### src/rtl/dram_pkg.sv
// Shared types and defaults for the DRAM port arbiter.
package dram_pkg;

   localparam int unsigned N_CORES_DEF   = 4;
   localparam int unsigned ADDR_W_DEF    = 12;
   localparam int unsigned DATA_W_DEF    = 32;
   localparam int unsigned MEM_DEPTH_DEF = 51;
   localparam int unsigned GRANT_W       = 3;

   typedef enum logic [1:0] {
      ST_IDLE   = 2'd0,
      ST_ACCESS = 2'd1,
      ST_ACK    = 2'd2
   } state_t;

   // grant_id value reserved for the file requester
   localparam logic [GRANT_W-1:0] GRANT_FILE = 3'd7;

   // Successor of a core index, wrapping at n-1 back to 0
   function automatic logic [GRANT_W-1:0] rr_next(input logic [GRANT_W-1:0] idx,
                                                  input int unsigned n);
      if (32'(idx) + 32'd1 >= n) return '0;
      return idx + GRANT_W'(1);
   endfunction

endpackage

### src/rtl/dram_arbiter_rr_picker.sv
// Combinational round-robin select: first asserted req at ptr, ptr+1, ... mod N.
module rr_picker #(
   parameter int unsigned N     = 4,
   parameter int unsigned IDX_W = 3
) (
   input  logic [N-1:0]     req,
   input  logic [IDX_W-1:0] ptr,
   output logic [IDX_W-1:0] winner,
   output logic             valid
);

   localparam int unsigned SEL_W = (N > 1) ? $clog2(N) : 1;

   // Scan from ptr with wraparound; the first hit wins
   always_comb begin
      int unsigned idx;
      winner = '0;
      valid  = 1'b0;
      for (int unsigned i = 0; i < N; i++) begin
         idx = 32'(ptr) + i;
         if (idx >= N) idx = idx - N;
         if (!valid && req[SEL_W'(idx)]) begin
            valid  = 1'b1;
            winner = IDX_W'(idx);
         end
      end
   end

endmodule

### src/rtl/dram_arbiter.sv
// Serialises core and file requests onto one single-port DRAM port.
module dram_arbiter
   import dram_pkg::*;
#(
   parameter int unsigned N_CORES   = N_CORES_DEF,
   parameter int unsigned ADDR_W    = ADDR_W_DEF,
   parameter int unsigned DATA_W    = DATA_W_DEF,
   parameter int unsigned MEM_DEPTH = MEM_DEPTH_DEF
) (
   input  logic                        clk,
   input  logic                        rst_n,
   input  logic [N_CORES-1:0]          core_req,
   input  logic [N_CORES-1:0]          core_we,
   input  logic [N_CORES*ADDR_W-1:0]   core_addr,
   input  logic [N_CORES*DATA_W-1:0]   core_wdata,
   output logic [N_CORES-1:0]          core_ack,
   input  logic                        file_req,
   input  logic                        file_we,
   input  logic [ADDR_W-1:0]           file_addr,
   input  logic [DATA_W-1:0]           file_wdata,
   output logic                        file_ack,
   output logic [DATA_W-1:0]           rdata,
   output logic                        err,
   output logic [ADDR_W-1:0]           mem_addr,
   output logic                        mem_we,
   output logic [DATA_W-1:0]           mem_wdata,
   input  logic [DATA_W-1:0]           mem_rdata,
   output logic                        busy,
   output logic [GRANT_W-1:0]          grant_id
);

   state_t               state_q, state_d;
   logic [GRANT_W-1:0]   ptr_q, ptr_d;
   logic [GRANT_W-1:0]   grant_q, grant_d;
   logic [DATA_W-1:0]    rdata_q, rdata_d;
   logic                 err_q, err_d;

   logic [GRANT_W-1:0]   pick_idx;
   logic                 pick_valid;

   logic                 sel_we;
   logic [ADDR_W-1:0]    sel_addr;
   logic [DATA_W-1:0]    sel_wdata;
   logic                 in_range;

   rr_picker #(
      .N     (N_CORES),
      .IDX_W (GRANT_W)
   ) u_rr_picker (
      .req    (core_req),
      .ptr    (ptr_q),
      .winner (pick_idx),
      .valid  (pick_valid)
   );

   // Route the latched winner's live request fields
   always_comb begin
      sel_we    = file_we;
      sel_addr  = file_addr;
      sel_wdata = file_wdata;
      for (int i = 0; i < int'(N_CORES); i++) begin
         if (grant_q == GRANT_W'(i)) begin
            sel_we    = core_we[i];
            sel_addr  = core_addr[i*ADDR_W +: ADDR_W];
            sel_wdata = core_wdata[i*DATA_W +: DATA_W];
         end
      end
      in_range = (sel_addr < ADDR_W'(MEM_DEPTH));
   end

   // Next-state, grant latch, read capture and pointer advance
   always_comb begin
      state_d = state_q;
      ptr_d   = ptr_q;
      grant_d = grant_q;
      rdata_d = rdata_q;
      err_d   = err_q;
      unique case (state_q)
         ST_IDLE: begin
            if (file_req) begin
               grant_d = GRANT_FILE;
               state_d = ST_ACCESS;
            end else if (pick_valid) begin
               grant_d = pick_idx;
               state_d = ST_ACCESS;
            end
         end
         ST_ACCESS: begin
            rdata_d = in_range ? mem_rdata : '0;
            err_d   = !in_range;
            state_d = ST_ACK;
         end
         ST_ACK: begin
            if (grant_q != GRANT_FILE) ptr_d = rr_next(grant_q, N_CORES);
            state_d = ST_IDLE;
         end
         default: state_d = ST_IDLE;
      endcase
   end

   // State and datapath registers
   always_ff @(posedge clk or negedge rst_n) begin
      if (!rst_n) begin
         state_q <= ST_IDLE;
         ptr_q   <= '0;
         grant_q <= '0;
         rdata_q <= '0;
         err_q   <= 1'b0;
      end else begin
         state_q <= state_d;
         ptr_q   <= ptr_d;
         grant_q <= grant_d;
         rdata_q <= rdata_d;
         err_q   <= err_d;
      end
   end

   // Output decode from registered state; memory side only active in ACCESS
   always_comb begin
      mem_we    = (state_q == ST_ACCESS) && sel_we && in_range;
      mem_addr  = (state_q == ST_ACCESS) ? sel_addr  : '0;
      mem_wdata = (state_q == ST_ACCESS) ? sel_wdata : '0;
      for (int i = 0; i < int'(N_CORES); i++) begin
         core_ack[i] = (state_q == ST_ACK) && (grant_q == GRANT_W'(i));
      end
      file_ack = (state_q == ST_ACK) && (grant_q == GRANT_FILE);
      rdata    = (state_q == ST_ACK) ? rdata_q : '0;
      err      = (state_q == ST_ACK) && err_q;
      busy     = (state_q != ST_IDLE);
      grant_id = grant_q;
   end

endmodule

### config.mk
export PLATFORM = ihp-sg13g2
export DESIGN_NAME = dram_arbiter
export DESIGN_NICKNAME = d
export VERILOG_FILES = /design/src/rtl/dram_pkg.sv /design/src/rtl/dram_arbiter_rr_picker.sv /design/src/rtl/dram_arbiter.sv
export SDC_FILE = /design/constraint.sdc
export NUM_CORES = 1
export LEC_CHECK = 0
export BUFFER_PORTS_ARGS = -buffer_cell sg13g2_buf_2
export CORE_MARGIN = 35
export CORE_UTILIZATION = 25
export CTS_BUF_LIST = sg13g2_buf_4 sg13g2_buf_8
export CTS_CLUSTER_DIAMETER = 200
export DETAILED_ROUTE_END_ITERATION = 16
export SLEW_MARGIN = 20
export SYNTH_ARGS = -nofsm -noshare
export SYNTH_HDL_FRONTEND = slang
export SYNTH_SLANG_ARGS = --single-unit
### constraint.sdc
create_clock -name clk -period 2.2 [get_ports clk]
set_input_delay 0.44 -clock clk [delete_from_list [all_inputs] [get_ports clk]]
set_output_delay 0.44 -clock clk [all_outputs]
set_load 0.005 [all_outputs]
### ihp-sg13g2_excerpts/config.mk
# From ihp-sg13g2/config.mk (excerpt)
# The design's config.mk overrides what is set with ?=.
export DONT_USE_CELLS += \
sg13g2_lgcp_1 \
sg13g2_sighold \
sg13g2_slgcp_1 \
sg13g2_dfrbp_2
export CORE_MARGIN ?= 17.5
export PLACE_DENSITY ?= 0.65
export MIN_ROUTING_LAYER    ?= Metal2
export MAX_ROUTING_LAYER    ?= Metal5
### ihp-sg13g2_excerpts/tech.lef
# From ihp-sg13g2/lef/sg13g2_tech.lef (excerpt)
LAYER Metal2
  TYPE ROUTING ;
  DIRECTION VERTICAL ;
  PITCH 0.48 ;
  WIDTH 0.20 ;
END Metal2
LAYER Metal3
  TYPE ROUTING ;
  DIRECTION HORIZONTAL ;
  PITCH 0.42 ;
  WIDTH 0.20 ;
END Metal3
LAYER Metal4
  TYPE ROUTING ;
  DIRECTION VERTICAL ;
  PITCH 0.48 ;
  WIDTH 0.20 ;
END Metal4
LAYER Metal5
  TYPE ROUTING ;
  DIRECTION HORIZONTAL ;
  PITCH 0.42 ;
  WIDTH 0.20 ;
END Metal5
# From ihp-sg13g2/lef/sg13g2_stdcell.lef (excerpt)
SITE CoreSite
  CLASS CORE ;
  SIZE 0.48 BY 3.78 ;
END CoreSite
### ihp-sg13g2_excerpts/setRC.tcl
# From ihp-sg13g2/setRC.tcl (excerpt)
# Resistance in kohm and capacitance in pF, per um of wire. Final timing uses extracted values instead.
set_layer_rc -layer Metal2 -resistance 2.53519E-03 -capacitance 1.69121E-04
set_layer_rc -layer Metal3 -resistance 1.54329E-03 -capacitance 1.82832E-04
set_layer_rc -layer Metal4 -resistance 6.31424E-04 -capacitance 1.66454E-04
set_layer_rc -layer Metal5 -resistance 6.84051E-04 -capacitance 8.57431E-05
set_wire_rc -signal -resistance 2.07259E-03 -capacitance 1.73072E-04
set_wire_rc -clock -resistance 2.48603E-03 -capacitance 1.44812E-04
### ihp-sg13g2_excerpts/cells.lib
/* An excerpt, not the whole library; the values are those that the flow read. Cells: for some kinds
   of gate, the type with the most instances after synthesis (run 1). It also covers part of the
   worst setup path after synthesis (run 1). Some of that path's arcs have their delay table, with
   only the index points near the path's slews and loads. Further tables are examples, with their
   first few index points only. Everything else is left out. */
/* ihp-sg13g2/lib/sg13g2_stdcell_typ_1p20V_25C.lib */
library (sg13g2_stdcell_typ_1p20V_25C) {
  delay_model : table_lookup;
  capacitive_load_unit (1,pf);
  leakage_power_unit : "1pW";
  time_unit : "1ns";
  voltage_unit : "1V";
  input_threshold_pct_fall : 50;
  input_threshold_pct_rise : 50;
  nom_temperature : 25;
  nom_voltage : 1.2;
  output_threshold_pct_fall : 50;
  output_threshold_pct_rise : 50;
  slew_lower_threshold_pct_fall : 20;
  slew_lower_threshold_pct_rise : 20;
  slew_upper_threshold_pct_fall : 80;
  slew_upper_threshold_pct_rise : 80;
  operating_conditions (sg13g2_stdcell_typ_1p20V_25C) {
    process : 1;
    temperature : 25;
    voltage : 1.2;
  }
  power_lut_template (POWER_7x7ds1) {
    variable_1 : input_transition_time;
    variable_2 : total_output_net_capacitance;
  }
  lu_table_template (TIMING_DELAY_7x7ds1) {
    variable_1 : input_net_transition;
    variable_2 : total_output_net_capacitance;
  }
  cell (sg13g2_a21oi_1) {
    area : 9.072;
    cell_leakage_power : 114.477;
    pin (Y) {
      direction : "output";
      function : "!((A1*A2)+B1)";
      timing () {
        related_pin : "A1";
        timing_sense : negative_unate;
        timing_type : combinational;
        cell_fall (TIMING_DELAY_7x7ds1) {
          index_1 ("0.0186, 0.0966, 0.174");
          index_2 ("0.001, 0.0234");
          values ( \
            "0.0394872, 0.134277", \
            "0.0686326, 0.176287", \
            "0.0868663, 0.213236" \
          );
        }
      }
    }
    pin (A1) {
      direction : "input";
      capacitance : 0.00301392;
      rise_capacitance : 0.00298592;
      fall_capacitance : 0.00304192;
    }
    pin (A2) {
      direction : "input";
      capacitance : 0.00304949;
      rise_capacitance : 0.00309582;
      fall_capacitance : 0.00300316;
    }
    pin (B1) {
      direction : "input";
      capacitance : 0.00287829;
      rise_capacitance : 0.0029488;
      fall_capacitance : 0.00280779;
    }
  }
  cell (sg13g2_and2_1) {
    area : 9.072;
    cell_leakage_power : 137.61;
    pin (X) {
      direction : "output";
      function : "(A*B)";
      timing () {
        related_pin : "A";
        timing_sense : positive_unate;
        timing_type : combinational;
        cell_rise (TIMING_DELAY_7x7ds1) {
          index_1 ("0.0186, 0.0966, 0.174");
          index_2 ("0.001, 0.0234");
          values ( \
            "0.0662975, 0.135082", \
            "0.0984872, 0.168245", \
            "0.119611, 0.190195" \
          );
        }
      }
    }
    pin (A) {
      direction : "input";
      capacitance : 0.00254256;
      rise_capacitance : 0.00254437;
      fall_capacitance : 0.00254074;
    }
    pin (B) {
      direction : "input";
      capacitance : 0.00253612;
      rise_capacitance : 0.0025895;
      fall_capacitance : 0.00248274;
    }
  }
  cell (sg13g2_and3_1) {
    area : 12.7008;
    pin (X) {
      direction : "output";
      function : "(A*B*C)";
      timing () {
        related_pin : "C";
        timing_sense : positive_unate;
        timing_type : combinational;
        cell_rise (TIMING_DELAY_7x7ds1) {
          index_1 ("0.0186, 0.0966, 0.174");
          index_2 ("0.001, 0.0234");
          values ( \
            "0.102966, 0.178324", \
            "0.132, 0.208011", \
            "0.152779, 0.230248" \
          );
        }
      }
    }
    pin (A) {
      direction : "input";
      capacitance : 0.00253572;
      rise_capacitance : 0.0025286;
      fall_capacitance : 0.00254283;
    }
    pin (B) {
      direction : "input";
      capacitance : 0.00251441;
      rise_capacitance : 0.00255653;
      fall_capacitance : 0.00247229;
    }
    pin (C) {
      direction : "input";
      capacitance : 0.00252248;
      rise_capacitance : 0.00257661;
      fall_capacitance : 0.00246835;
    }
  }
  cell (sg13g2_buf_8) {
    area : 23.5872;
    pin (X) {
      direction : "output";
      function : "A";
      timing () {
        related_pin : "A";
        timing_sense : positive_unate;
        timing_type : combinational;
        cell_rise (TIMING_DELAY_7x7ds1) {
          index_1 ("0.0966, 0.174");
          index_2 ("0.001, 0.1872");
          values ( \
            "0.0936785, 0.167695", \
            "0.118276, 0.194256" \
          );
        }
      }
    }
    pin (A) {
      direction : "input";
      capacitance : 0.00856578;
      rise_capacitance : 0.00870885;
      fall_capacitance : 0.00842272;
    }
  }
  cell (sg13g2_mux2_1) {
    area : 18.144;
    cell_leakage_power : 246.339;
    pin (X) {
      direction : "output";
      function : "(!S*A0)+(S*A1)";
      timing () {
        related_pin : "A0";
        timing_sense : positive_unate;
        timing_type : combinational;
        cell_fall (TIMING_DELAY_7x7ds1) {
          index_1 ("0.0186, 0.0966, 0.174");
          index_2 ("0.001, 0.0234");
          values ( \
            "0.0971854, 0.171616", \
            "0.128783, 0.204304", \
            "0.152721, 0.23051" \
          );
        }
      }
      internal_power () {
        related_pin : "S";
        rise_power (POWER_7x7ds1) {
          index_1 ("0.0186, 0.0966, 0.174");
          index_2 ("0.001, 0.0234");
          values ( \
            "0.00907677, 0.00945737", \
            "0.00898543, 0.00934673", \
            "0.00895423, 0.00924473" \
          );
        }
      }
    }
    pin (A0) {
      direction : "input";
      capacitance : 0.00278055;
      rise_capacitance : 0.00282301;
      fall_capacitance : 0.00273808;
    }
    pin (A1) {
      direction : "input";
      capacitance : 0.00288461;
      rise_capacitance : 0.0029269;
      fall_capacitance : 0.00284232;
    }
    pin (S) {
      direction : "input";
      capacitance : 0.00505031;
      rise_capacitance : 0.00509659;
      fall_capacitance : 0.00500403;
    }
  }
  cell (sg13g2_nor2_1) {
    area : 7.2576;
    cell_leakage_power : 82.9235;
    pin (Y) {
      direction : "output";
      function : "!(A+B)";
    }
    pin (A) {
      direction : "input";
      capacitance : 0.00304068;
      rise_capacitance : 0.00301218;
      fall_capacitance : 0.00306918;
    }
    pin (B) {
      direction : "input";
      capacitance : 0.00291906;
      rise_capacitance : 0.00299277;
      fall_capacitance : 0.00284534;
    }
  }
  cell (sg13g2_nor4_2) {
    area : 21.7728;
    pin (Y) {
      direction : "output";
      function : "!(A+B+C+D)";
      timing () {
        related_pin : "A";
        timing_sense : negative_unate;
        timing_type : combinational;
        cell_rise (TIMING_DELAY_7x7ds1) {
          index_1 ("0.0186, 0.0966, 0.174");
          index_2 ("0.001, 0.0468, 0.078");
          values ( \
            "0.111204, 0.386114, 0.570494", \
            "0.13666, 0.41212, 0.597162", \
            "0.153314, 0.431654, 0.616906" \
          );
        }
      }
    }
    pin (A) {
      direction : "input";
      capacitance : 0.00575888;
      rise_capacitance : 0.00569235;
      fall_capacitance : 0.0058254;
    }
    pin (B) {
      direction : "input";
      capacitance : 0.00571716;
      rise_capacitance : 0.00569981;
      fall_capacitance : 0.0057345;
    }
    pin (C) {
      direction : "input";
      capacitance : 0.00567206;
      rise_capacitance : 0.00570015;
      fall_capacitance : 0.00564397;
    }
    pin (D) {
      direction : "input";
      capacitance : 0.00553397;
      rise_capacitance : 0.00571868;
      fall_capacitance : 0.00534926;
    }
  }
  cell (sg13g2_o21ai_1) {
    area : 9.072;
    cell_leakage_power : 126.64;
    pin (Y) {
      direction : "output";
      function : "!((A1+A2)*B1)";
    }
    pin (A1) {
      direction : "input";
      capacitance : 0.00337155;
      rise_capacitance : 0.00346418;
      fall_capacitance : 0.00327892;
    }
    pin (A2) {
      direction : "input";
      capacitance : 0.0033406;
      rise_capacitance : 0.00352754;
      fall_capacitance : 0.00315366;
    }
    pin (B1) {
      direction : "input";
      capacitance : 0.00320963;
      rise_capacitance : 0.00329962;
      fall_capacitance : 0.00311964;
    }
  }
}
# --- After elaboration in Yosys (flattened, before gate mapping) ---
# Index checks and enable logic that the tools add are counted.
word_totals:
  ff_bits: 41
  inputBits: 264
  out_inout_bits: 87
  elab_cells: 99
op_classes:
  addsub: 9
  order_cmp: 10
  eq_ne: 8
  mux: 46
  reduce_logical: 21
op_table:
  columns: ["cell", "count"]
  rows:
  - ["two-way mux 32 bit", 7]
  - ["two-way mux 12 bit", 5]
  - ["two-way mux 3 bit", 12]
  - [">= comparator 4 x 3 -> 1 bit (second input constant)", 4]
  - ["two-way mux 1 bit", 15]
  - ["< comparator 12 x 6 -> 1 bit (second input constant)", 1]
  - ["< comparator 2 x 3 -> 1 bit (second input constant)", 4]
  - ["subtractor 3 bit (second input constant)", 4]
  - ["logical AND 1 bit", 11]
  - ["adder 3 x 1 -> 4 bit (second input constant)", 2]
  - ["adder 3 x 2 -> 4 bit (second input constant)", 2]
  - ["binary-select mux 1 bit (select 2 bit)", 4]
  - ["equality test 3 x 2 -> 1 bit (second input constant)", 2]
  - ["inequality test 3 bit (second input constant)", 2]
  - ["logical NOT 1 bit", 4]
  - ["two-way mux 2 bit", 2]
  - ["case mux 2 bit (2 select lines)", 1]
  - ["AND reduction 2 bit", 2]
  - ["nonzero test 2 bit", 2]
  - ["adder 3 x 1 -> 3 bit (second input constant)", 1]
  - ["equality test 3 x 1 -> 1 bit (second input constant)", 1]
  - ["equality test 3 bit (second input constant)", 1]
  - [">= comparator 3 bit (second input constant)", 1]
  - ["logical NOT 3 bit", 1]
  - ["3 further kinds", 3]

# --- Logic depth before layout (Yosys ltp) ---
# Gate-level depths: netlist (run 1).
logic_depth:
  depth_word: 17
  depth_mapped: 11
  ltp_nobuf: 6

# --- By module ---
# Synthesis (run 1) repeated with hierarchy kept, for this count alone.
hier_totals:
  hier_cells: 570
  hier_area_um2: 7262.9
modules_own_cells:
  columns: ["mod", "instances", "cells_per_inst", "area_each_um2", "seq_area_each_um2"]
  rows:
  - ["dram_arbiter", 1, 548, 7056.1, 1959.6]
  - ["rr_picker", 1, 22, 206.8, 0.0]

# --- Worst setup path after synthesis (run 1) ---
# No wires, ideal clock.
synth_path:
  path_kind: "input port to output port"
  from: "input port core_addr[2]"
  to: "output port mem_we"
  t_arrival_ns: 1.379
  required_time_ns: 1.760
  slack_ns: 0.381
  stages: 8
  n_path_buf: 2
  cell_sequence: "mux2_1 -> a221oi_1 -> and3_1 -> a21oi_1 -> nor4_2 -> buf_8 -> buf_16 -> and2_1"
synth_between:
  elab_chain_cells: 6
synth_rtl:
  columns: ["item", "line", "text"]
  rows:
  - ["start, declared", "dram_arbiter.sv:14", "input logic [N_CORES*ADDR_W-1:0] core_addr,"]
  - ["two-way mux 12 bit (4 in series)", "dram_arbiter.sv:62", "if (grant_q == GRANT_W'(i)) begin"]
  - ["< comparator 12 x 6 -> 1 bit", "dram_arbiter.sv:68", "in_range = (sel_addr < ADDR_W'(MEM_DEPTH));"]
  - ["logical AND 1 bit", "dram_arbiter.sv:120", "mem_we = (state_q == ST_ACCESS) && sel_we && in_range;"]
  - ["end, declared", "dram_arbiter.sv:25", "output logic mem_we,"]
# No other way between the ends.

# --- Worst setup path after layout (run 1) ---
layout_path:
  from: "register grant_q[0] (netlist: grant_id[0])"
  to: "output port mem_we"
layout_between:
  elab_chain_cells: 7
  word_cells_on_any_way: 15
  classes_between: "order compare: 1; eq/ne: 3; mux: 8; reduce/logical: 3"
layout_rtl:
  columns: ["item", "line", "text"]
  rows:
  - ["start, declared", "dram_arbiter.sv:34", "logic [GRANT_W-1:0] grant_q, grant_d;"]
  - ["start signal, assigned", "dram_arbiter.sv:112", "grant_q <= grant_d;"]
  - ["logical NOT 3 bit", "dram_arbiter.sv:62", null]
  - ["two-way mux 12 bit or two-way mux 1 bit (tied branches) (4 in series)", "dram_arbiter.sv:62", null]
  - ["< comparator 12 x 6 -> 1 bit or logical AND 1 bit (tied branches)", "dram_arbiter.sv:68, dram_arbiter.sv:120", null]
  - ["logical AND 1 bit (*)", "dram_arbiter.sv:120", null]
# Mark *: on every way between the ends. The rest lies on a longest branch, timed or not.

# --- The excerpt's cells in the synthesized netlist (run 1) ---
synth_cells_by_type:
  columns: ["cell_type", "count", "total_area_um2"]
  rows:
  - ["nor2_1", 83, 602.4]
  - ["and2_1", 68, 616.9]
  - ["o21ai_1", 52, 471.7]
  - ["mux2_1", 48, 870.9]
  - ["a21oi_1", 42, 381.0]
  - ["buf_8", 2, 47.2]
  - ["and3_1", 2, 25.4]
  - ["nor4_2", 1, 21.8]
  - ["types not in the excerpt (21)", 251, 4243.8]
  - ["total", 549, 7281.1]

# --- Worst setup path after synthesis (run 1), arc by arc ---
# No wires, ideal clock.
synth_launch:
  path_kind: "input port to output port"
  port_arrival_ns: 0.4400
synth_path_arcs:
  columns: ["cell_type", "pins", "edges", "input_transition_ns", "load_cap_pF", "arc_delay_ns", "t_out_ns"]
  rows:
  - ["mux2_1", "A0 -> X", "fall -> fall", 0.0000, 0.0030, 0.0961, 0.5361]
  - ["a221oi_1", "A2 -> Y", "fall -> rise", 0.0346, 0.0057, 0.1666, 0.7027]
  - ["and3_1", "C -> X", "rise -> rise", 0.1413, 0.0030, 0.1508, 0.8535]
  - ["a21oi_1", "A1 -> Y", "rise -> fall", 0.0336, 0.0058, 0.0660, 0.9195]
  - ["nor4_2", "A -> Y", "fall -> rise", 0.0562, 0.0087, 0.1698, 1.0893]
  - ["buf_8", "A -> X", "rise -> rise", 0.1411, 0.0634, 0.1330, 1.2223]
  - ["buf_16", "A -> X", "rise -> rise", 0.0491, 0.0283, 0.0762, 1.2985]
  - ["and2_1", "A -> X", "rise -> rise", 0.0225, 0.0050, 0.0802, 1.3787]
synth_capture:
  t_arrival_ns: 1.3787
  required_time_ns: 1.7600
  slack_ns: 0.3813

==> impl_metrics.toml, run 1 <==
[synth]
synth_top_cell_by_area = "dfrbpq_1"
ys_types = 29
synthTopCellsByArea = "dfrbpq_1 27%, mux2_1 12%, and2_1 8.5%, nor2_1 8.3%, o21ai_1 6.5%"
ys_seq_area_frac = 0.269
warnings_from_yosys = 1
synth_area_sq_um = 7280
synth_top_cell_area_share = 0.269
syn_area_per_cell_sq_um = 13.3
mappedNetlistNets = 813
synth.ff_latch_count = 40
netlist_instances = 549

[global_routing]
grtUsagemetal2 = 0.213
antenna_found_initial = 0
grtUsagemetal4 = 0
gr-usage-metal3 = 0.112
first_global_vias = 5479
grt_start_max_net_pins = 9
first_pass_grt_wire_length_microns = 48400
busiest_layer_in_global_routing = "Metal2"
groute.usage.overall = 0.0787
grt_remaining_overflow = 0

[clock_tree]
cts.root.buffer_cell = "buf_8"
clock_path_buffers = 2
number_of_hold_repair_buffers_added_at_the_cts_stage = 0
clkSlewWorstSetupHoldPaths_ns = 0.03
tritoncts_num_sinks = 40
clk-insertion-delay-late_ns = 0.17
total_clock_buffers_created_by_cts = 9
cts-htree-levels = 3
cts_tree = "done"

[floorplan]
die_h_microns = 241
fp.dieW_microns = 241
starting_density = 0.257
num_tap_cells = 0
placement_row_count = 44
pin_count = 351
placeableCoreArea_sq_um = 28300
die-area_sq_um = 57900

[layout]
n_antenna_cell = 0
post-route-util = 0.377
finalNonFillerCells = 938
fin_nets = 1204
layout-area-overhead-vs-synth_pct = 46.6
post_route_cells_drive_above_1_share = 0.393

[place]
place.detailed.instances = 927
dp_hpwl_microns = 32300
port_buffers = 350
place.gp.congestion = 0.607
dpl_worst_slack_ns = 0.121

[sta]
finalWorstPathRequiredPeriod_ns = 2.07
achievable-frequency_mhz = 484
slew_headroom = 0.856
fanout_violations = 0
setup_total_negative_slack_ns = 0
tightestPinTransition_ns = 0.362
clock-skew-final_ns = 0.00245
final-max-slew-violation-count = 0
final.period_utilization = 0.939
setup_viol = 0
hold_viol = 0
final_critical_path_setup_slack_ns = 0.133

[critical_path]
crit_path_max_fanout = 8
arrival_ns = 1.63
slowest_stage = "dfrbpq_2"
crit_required_ns = 1.76
kind_of_cell_with_the_highest_combined_delay_on_the_critical_path = "simple AND/OR/NAND/NOR gates"
critical-path-max-stage-delay_ns = 0.25
timing_worst_setup_path_type = "reg -> out"
end_kind = "output port"
launching_element_type_of_the_critical_path = "flip-flop"
path_buf_inv = 3
critical_path.cell_chain = "buf_4 -> mux2_1 -> o21ai_1 -> nand4_1 -> and2_1 -> nor4_2 -> buf_2 -> and2_1 -> buf_2"

[detailed_routing]
viasPerCell = 5.65
drt-pass1-iter-count = 4
drt-wirelength-per-cell_microns = 38.3
detailedRoute.firstIterationViolations = 365
ant_nets = 0
drt-total-wl_microns = 35900
detailroute.via_count = 5300
drc = 0

[worst_hold_path]
worstHoldPathType = "reg -> reg"

[pwr]
vdd.ir_drop.worst_mv = 5.86
power_density_nw_per_um2 = 433
p_leak_nw = 1160

[status]
status = "finished, final reports clean"

[run]
maxCapViolCount = 0
-- cells in the final DEF (no fill, tap or decap) --
cell type,netlist,routed
nor4_1,5,5
nand2b_2,1,1
buf_2,4,354
or2_1,4,4
buf_4,2,3
and2_1,68,68
o21ai_1,52,52
nand3_1,1,1
a221oi_1,1,1
mux4_1,4,4
buf_8,2,9
nor2_1,83,83
a21o_1,34,34
and3_1,2,2
nor2b_1,37,37
or4_1,2,2
inv_1,9,9
nor4_2,1,1
buf_1,37,73
a21oi_1,42,42
dfrbpq_2,0,1
nand2b_1,20,20
mux2_1,48,48
nand3b_1,1,1
nand4_1,3,3
nor3_1,34,34
dfrbpq_1,40,39
a22oi_1,3,3
nand2_1,4,4
-- synthesized netlist by cell type (all sizes together) --
| cell type | instances |
|---|---|
| nand3b | 1 |
| a21o | 34 |
| dfrbpq | 40 |
| mux2 | 48 |
| nand4 | 3 |
| and2 | 68 |
| a22oi | 3 |
| or2 | 4 |
| nor2b | 37 |
| nor3 | 34 |
| a21oi | 42 |
| nor2 | 83 |
| and3 | 2 |
| or4 | 2 |
| mux4 | 4 |
| inv | 9 |
| buf | 50 |
| nand2 | 4 |
| o21ai | 52 |
| nand3 | 1 |
| a221oi | 1 |
| nor4 | 6 |
| nand2b | 21 |
-- where the power goes --
| part | switching [mW] | internal (mW) |
|---|---|---|
| Clock | 0.185 | 0.300 |
| Sequential | 0.0679 | 1.12 |
| Combinational | 1.58 | 1.36 |
-- layout make-up --
class	count	area, sq um
Sequential cell	40	1960
Timing Repair Buffer	430	3780
Clock buffer	9	212
Fill cell	1924	17700
Multi-Input combinational cell	450	4660
Inverter	9	49.0
-- per-stage QoR --
| step | area, sq um | total power, mW | hold WS, ns |
|---|---|---|---|
| finish | 10700 | 4.62 | 0.299 |
| global route | 10700 | 4.97 | 0.328 |
| CTS | 10600 | 4.63 | 0.298 |
| detailed placement | 10400 | 4.13 | 0.290 |
| global placement | 10400 | 4.11 | 0.283 |
| floorplan | 7280 | 3.06 | 0.268 |
-- registers in the layout, summed over array words and instances (netlist names) --
name      cells
err_q         1
grant_id      3
rdata_q      32
state_q       2
ptr_q         2
-- path summary, 6_finish.rpt --
check,start,end,slack (ns),cells after the start
setup / recovery,grant_id[0],mem_we,0.13,9
hold / removal,err_q,err_q,0.30,2
setup reg to reg,grant_id[0],rdata_q[25],0.31,10
hold reg to reg,err_q,err_q,0.30,2
max in group asynchronous,rst_n,rdata_q[27],1.27,3
min in group asynchronous,rst_n,rdata_q[23],0.46,1
-- worst reg2reg max path: stages (launching register included) --
cell and delay [ns]:
dfrbpq_2 0.25, buf_4 0.16, mux2_1 0.18, o21ai_1 0.15, nand4_1 0.15, and2_1 0.12, nor4_2 0.13, buf_2 0.13
buf_1 0.16, buf_1 0.20, a21o_1 0.15
-- kinds of logic after synthesis --
kind of cell,after synthesis,share of synthesized area
AO/OA/AOI/OAI,132,0.183
buffers and inverters,59,0.0902
flip-flops,40,0.269
multiplexers,52,0.141
AND/OR/NAND/NOR,266,0.317
-- layer usage --
layer / routed length, microns / up-vias / share of wire
Metal2: 21200 / 2526 / 0.59
Metal5: 0 / - / 0
Metal3: 14200 / 85 / 0.39
Metal4: 578 / 0 / 0.016
Metal1: - / 2689 / -
-- what timing repair did --
item                       CTS  global route
setup buffers                1             1
pin swaps                    1             2
resized for setup            1             4
setup endpoints to repair    1             1
No activity file was read; power rests on OpenSTA's default activity.
==> inputs of run 2 (changes only) <==
CORE_UTILIZATION = 44   (was 25)
HOLD_SLACK_MARGIN = 0.06   (was unset)
PLACE_DENSITY = 0.84   (was unset)
==> impl_metrics.toml, run 2 (synthesized netlist as in run 1, its figures left out) <==
[status]
status = "finished, final reports clean"

[sta]
fanout_violations = 0
finalWorstPathRequiredPeriod_ns = 2.09
achievable-frequency_mhz = 478
clock-skew-final_ns = 0.00734
grt_setup_unrepaired = "false"
setup_viol = 0
setup_total_negative_slack_ns = 0
final-max-slew-violation-count = 0
final.period_utilization = 0.951
tightestPinTransition_ns = 0.245
hold_viol = 0
slew_headroom = 0.902

[critical_path]
kind_of_cell_with_the_highest_combined_delay_on_the_critical_path = "simple AND/OR/NAND/NOR gates"
path_common_cell = "buf_2"
end_kind = "output port"
timing_worst_setup_path_type = "reg -> out"
critical_path.cell_chain = "buf_4 -> mux4_1 -> o21ai_1 -> or4_1 -> a21oi_1 -> nor4_2 -> buf_2 -> and2_1 -> buf_2"
launching_element_type_of_the_critical_path = "flip-flop"
crit_required_ns = 1.76
path_buf_inv = 3
slowest_stage = "dfrbpq_2"
critical-path-max-stage-delay_ns = 0.23
arrival_ns = 1.65
crit_path_max_fanout = 8

[floorplan]
pin_count = 351
num_tap_cells = 0
die_h_microns = 199
placeableCoreArea_sq_um = 16000
die-area_sq_um = 39500
fp.dieW_microns = 199
placement_row_count = 33
starting_density = 0.455

[place]
place.gp.congestion = 0.650
dpl-instance-area_sq_um = 10400
port_buffers = 350
dp_hpwl_microns = 30400

[detailed_routing]
drt-wirelength-per-cell_microns = 36.4
drt-total-wl_microns = 34000
drt-pass1-iter-count = 5
detailedRoute.firstIterationViolations = 415
viasPerCell = 5.76
detailroute.via_count = 5378
drc = 0
ant_nets = 0

[global_routing]
first_pass_grt_wire_length_microns = 45500
groute.usage.overall = 0.110
antenna_found_initial = 0
first_global_vias = 5298
grt_remaining_overflow = 0
grt_start_max_net_pins = 9

[clock_tree]
tritoncts_num_sinks = 40
cts_tree = "done"
cts.root.buffer_cell = "buf_4"
clock_path_buffers = 2
cts-htree-levels = 3
clkSlewWorstSetupHoldPaths_ns = 0.04
number_of_hold_repair_buffers_added_at_the_cts_stage = 0
total_clock_buffers_created_by_cts = 9
clk-insertion-delay-late_ns = 0.22

[run]
maxCapViolCount = 0

[layout]
postLayoutCellArea_sq_um = 10600
largest_register_ffs = 32
top_register = "rdata_q"
layout-area-overhead-vs-synth_pct = 45.2
n_antenna_cell = 0
fin_nets = 1200
fillCellCount = 870
mostFrequentLayoutCell = "buf_2"
post_route_cells_drive_above_1_share = 0.398
most-common-layout-cells = "357 x buf_2, 83 x nor2_1, 68 x and2_1"

[pwr]
p_total_mw = 4.37
power_density_nw_per_um2 = 413
vdd.ir_drop.worst_mv = 8.17
p_leak_nw = 408

[worst_hold_path]
worstHoldPathType = "reg -> reg"
-- run 2: changes by cell type in the layout (fill, tap and decap cells not counted), sizes merged --
cell | before | now
buf | 439 | 435
-- run 2: area by class of cell --
cell class / count / area (sq um) / area share
timing repair buffer: 426 / 3760 / 0.356
multi-input combinational: 450 / 4670 / 0.442
clock buffer: 9 / 131 / 0.0124
sequential: 40 / 1960 / 0.186
inverter: 9 / 49.0 / 0.00463
-- run 2: power breakdown --
| group | total [mW] | switching (mW) | internal, mW |
|---|---|---|---|
| sequential | 1.18 | 0.0612 | 1.12 |
| combinational | 2.88 | 1.52 | 1.36 |
| clock | 0.305 | 0.155 | 0.150 |
| total | 4.37 | 1.74 | 2.63 |
-- run 2: tightest hold or removal path, stage by stage (launching register included) --
cell and delay (ns):
dfrbpq_1 0.17, inv_1 0.04, a21oi_1 0.05
-- run 2: timing repair --
action,4_1_cts,5_1_grt
resized for setup,1,10
endpoints found under the setup margin,1,17
pin swaps,1,6
setup buffers,1,6
-- run 2: path summary, 6_finish.rpt --
path	from	end	slack (ns)	cells after the start
setup / recovery	grant_id[0]	mem_we	0.11	9
hold / removal	err_q	err_q	0.30	2
setup reg to reg	grant_id[0]	rdata_q[24]	0.30	10
hold reg to reg	err_q	err_q	0.30	2
max in group asynchronous	rst_n	rdata_q[23]	1.23	3
min in group asynchronous	rst_n	rdata_q[2]	0.45	1
-- run 2: stage by stage --
step           hold slack, ns  instances  utilization  setup slack (ns)
2_1_floorplan           0.268        549            -             0.381
3_3_place_gp            0.286        918        0.648             0.253
3_5_place_dp            0.287        918        0.648             0.149
4_1_cts                 0.300        928        0.656            0.0343
5_1_grt                 0.334        934        0.661          0.000256
6_report                0.300        934        0.661             0.109
-- run 2: layer usage --
| layer | part of all wire | wire (microns) | GRT usage | vias to the layer above |
|---|---|---|---|---|
| Metal5 | 0.00026 | 9 | 0 | - |
| Metal4 | 0.041 | 1380 | 0.00266 | 4 |
| Metal3 | 0.44 | 14900 | 0.172 | 173 |
| Metal2 | 0.52 | 17700 | 0.275 | 2533 |
| Metal1 | - | - | - | 2668 |
==> inputs of run 3 (changes only) <==
REMOVE_ABC_BUFFERS = 1   (was unset)
SLEW_MARGIN = 15   (was 20)
==> impl_metrics.toml, run 3 (synthesized netlist as in run 1, its figures left out) <==
[status]
status = "finished, final reports clean"

[clock_tree]
cts_tree = "done"
clkSlewWorstSetupHoldPaths_ns = 0.04
total_clock_buffers_created_by_cts = 9
clock_path_buffers = 2
cts-htree-levels = 3
clk-insertion-delay-late_ns = 0.22
number_of_hold_repair_buffers_added_at_the_cts_stage = 0
cts.root.buffer_cell = "buf_4"
tritoncts_num_sinks = 40

[detailed_routing]
drt-pass1-iter-count = 5
ant_nets = 0
drt-wirelength-per-cell_microns = 37.3
viasPerCell = 5.89
detailedRoute.firstIterationViolations = 504
metal3_length_microns = 13500
drc = 0
metal4WireLength_microns = 1890
drt-total-wl_microns = 34900
detailroute.via_count = 5516
detail_route.wirelength.metal2_microns = 19400
top_signal_layer_used = "Metal5"

[run]
maxCapViolCount = 0

[place]
place.gp.congestion = 0.632
port_buffers = 350
dp_hpwl_microns = 31600

[floorplan]
die-area_sq_um = 39500
die_h_microns = 199
pin_count = 351
fp.dieW_microns = 199
num_tap_cells = 0
starting_density = 0.455
placeableCoreArea_sq_um = 16000
placement_row_count = 33

[sta]
hold_viol = 0
tightestPinTransition_ns = 0.269
slew_headroom = 0.893
setup_viol = 0
final-max-slew-violation-count = 0
setup_total_negative_slack_ns = 0
clock-skew-final_ns = 0.00283
achievable-frequency_mhz = 486
hold-worst-slack_ns = 0.290
grt_setup_unrepaired = "false"
final.period_utilization = 0.935
fanout_violations = 0
finalWorstPathRequiredPeriod_ns = 2.06

[layout]
fin_nets = 1202
layout-area-overhead-vs-synth_pct = 45.3
mostFrequentLayoutCell = "buf_2"
fillCellCount = 886
top_register = "rdata_q"
n_antenna_cell = 0
post_route_cells_drive_above_1_share = 0.396
most-common-layout-cells = "357 x buf_2, 83 x nor2_1, 70 x buf_1"
largest_register_ffs = 32

[critical_path]
timing_worst_setup_path_type = "reg -> out"
crit_path_max_fanout = 8
end_kind = "output port"
launching_element_type_of_the_critical_path = "flip-flop"
arrival_ns = 1.62
crit_required_ns = 1.76

[global_routing]
grt_start_max_net_pins = 9
first_pass_grt_wire_length_microns = 46200
grt_remaining_overflow = 0
first_global_vias = 5314
antenna_found_initial = 0
groute.usage.overall = 0.113

[worst_hold_path]
worstHoldPathType = "reg -> reg"

[pwr]
power_frac_comb = 0.658
power.share.clock = 0.069
power_density_nw_per_um2 = 411
swShare = 0.397
p_seq_frac = 0.273
cellInternalPower_mw = 2.62
p_leak_nw = 405
power_spent_charging_and_discharging_nets_mw = 1.73
vdd.ir_drop.worst_mv = 8.52
-- run 3: changes by cell type in the layout (fill, tap and decap cells not counted) --
cell,delta
buf_1,+3
nor2b_2,-1
dfrbpq_2,+1
nor2b_1,+1
dfrbpq_1,-1
buf_4,-1
-- run 3: what timing repair did --
action / CTS / global route
setup buffers: 0 / 1
endpoints found under the setup margin: 0 / 20
hold endpoints to repair: 0 / 0
gates resized for setup: 0 / 5
-- run 3: worst max-delay path: stages (launching register included) --
cell,delay [ns]
dfrbpq_2,0.22
buf_8,0.10
buf_2,0.14
mux4_1,0.25
o21ai_1,0.14
or4_1,0.14
a21oi_1,0.05
nor4_2,0.15
and2_1,0.11
buf_2,0.08
-- run 3: final timing paths --
path                                  start           to  slack, ns  depth (start not counted)
worst min-delay path                  err_q        err_q       0.29                          2
worst min register to register        err_q        err_q       0.29                          2
min in group asynchronous             rst_n   rdata_q[1]       0.46                          1
worst max register to register  grant_id[0]  rdata_q[11]       0.21                         12
max in group asynchronous             rst_n  rdata_q[31]       1.24                          3
worst max-delay path            grant_id[0]       mem_we       0.14                          9
-- run 3: metal layers --
metal,track usage,vias up
Metal1,-,2677
Metal2,0.301,2603
Metal3,0.159,226
Metal4,0.00565,10
Metal5,0.00133,-
-- run 3: final cells by class --
cell class                      instances  area (sq um)  share of cell area
Clock buffer                            9           131              0.0123
Inverter                                9          49.0             0.00463
Multi-Input combinational cell        450          4660               0.441
Sequential cell                        40          1960               0.186
Timing Repair Buffer                  428          3770               0.356
-- run 3: stage by stage --
stage          instances  power, mW  setup WS, ns  cell area [sq um]  utilization
3_5_place_dp         926       4.02         0.176              10400        0.652
5_1_grt              936       4.65        0.0325              10600        0.662
4_1_cts              935       4.33        0.0291              10600        0.661
6_report             936       4.35         0.142              10600        0.662
2_1_floorplan        499       2.96         -1.79               6670            -
3_3_place_gp         926       3.99         0.252              10400        0.652
-- run 3: power groups by stage --
stage	registers, mW	logic (mW)	clock network, mW
2_1_floorplan	1.40	1.56	0
4_1_cts	1.18	2.84	0.306
3_5_place_dp	1.19	2.83	0
3_3_place_gp	1.19	2.80	0
6_report	1.19	2.86	0.299
5_1_grt	1.20	3.12	0.336
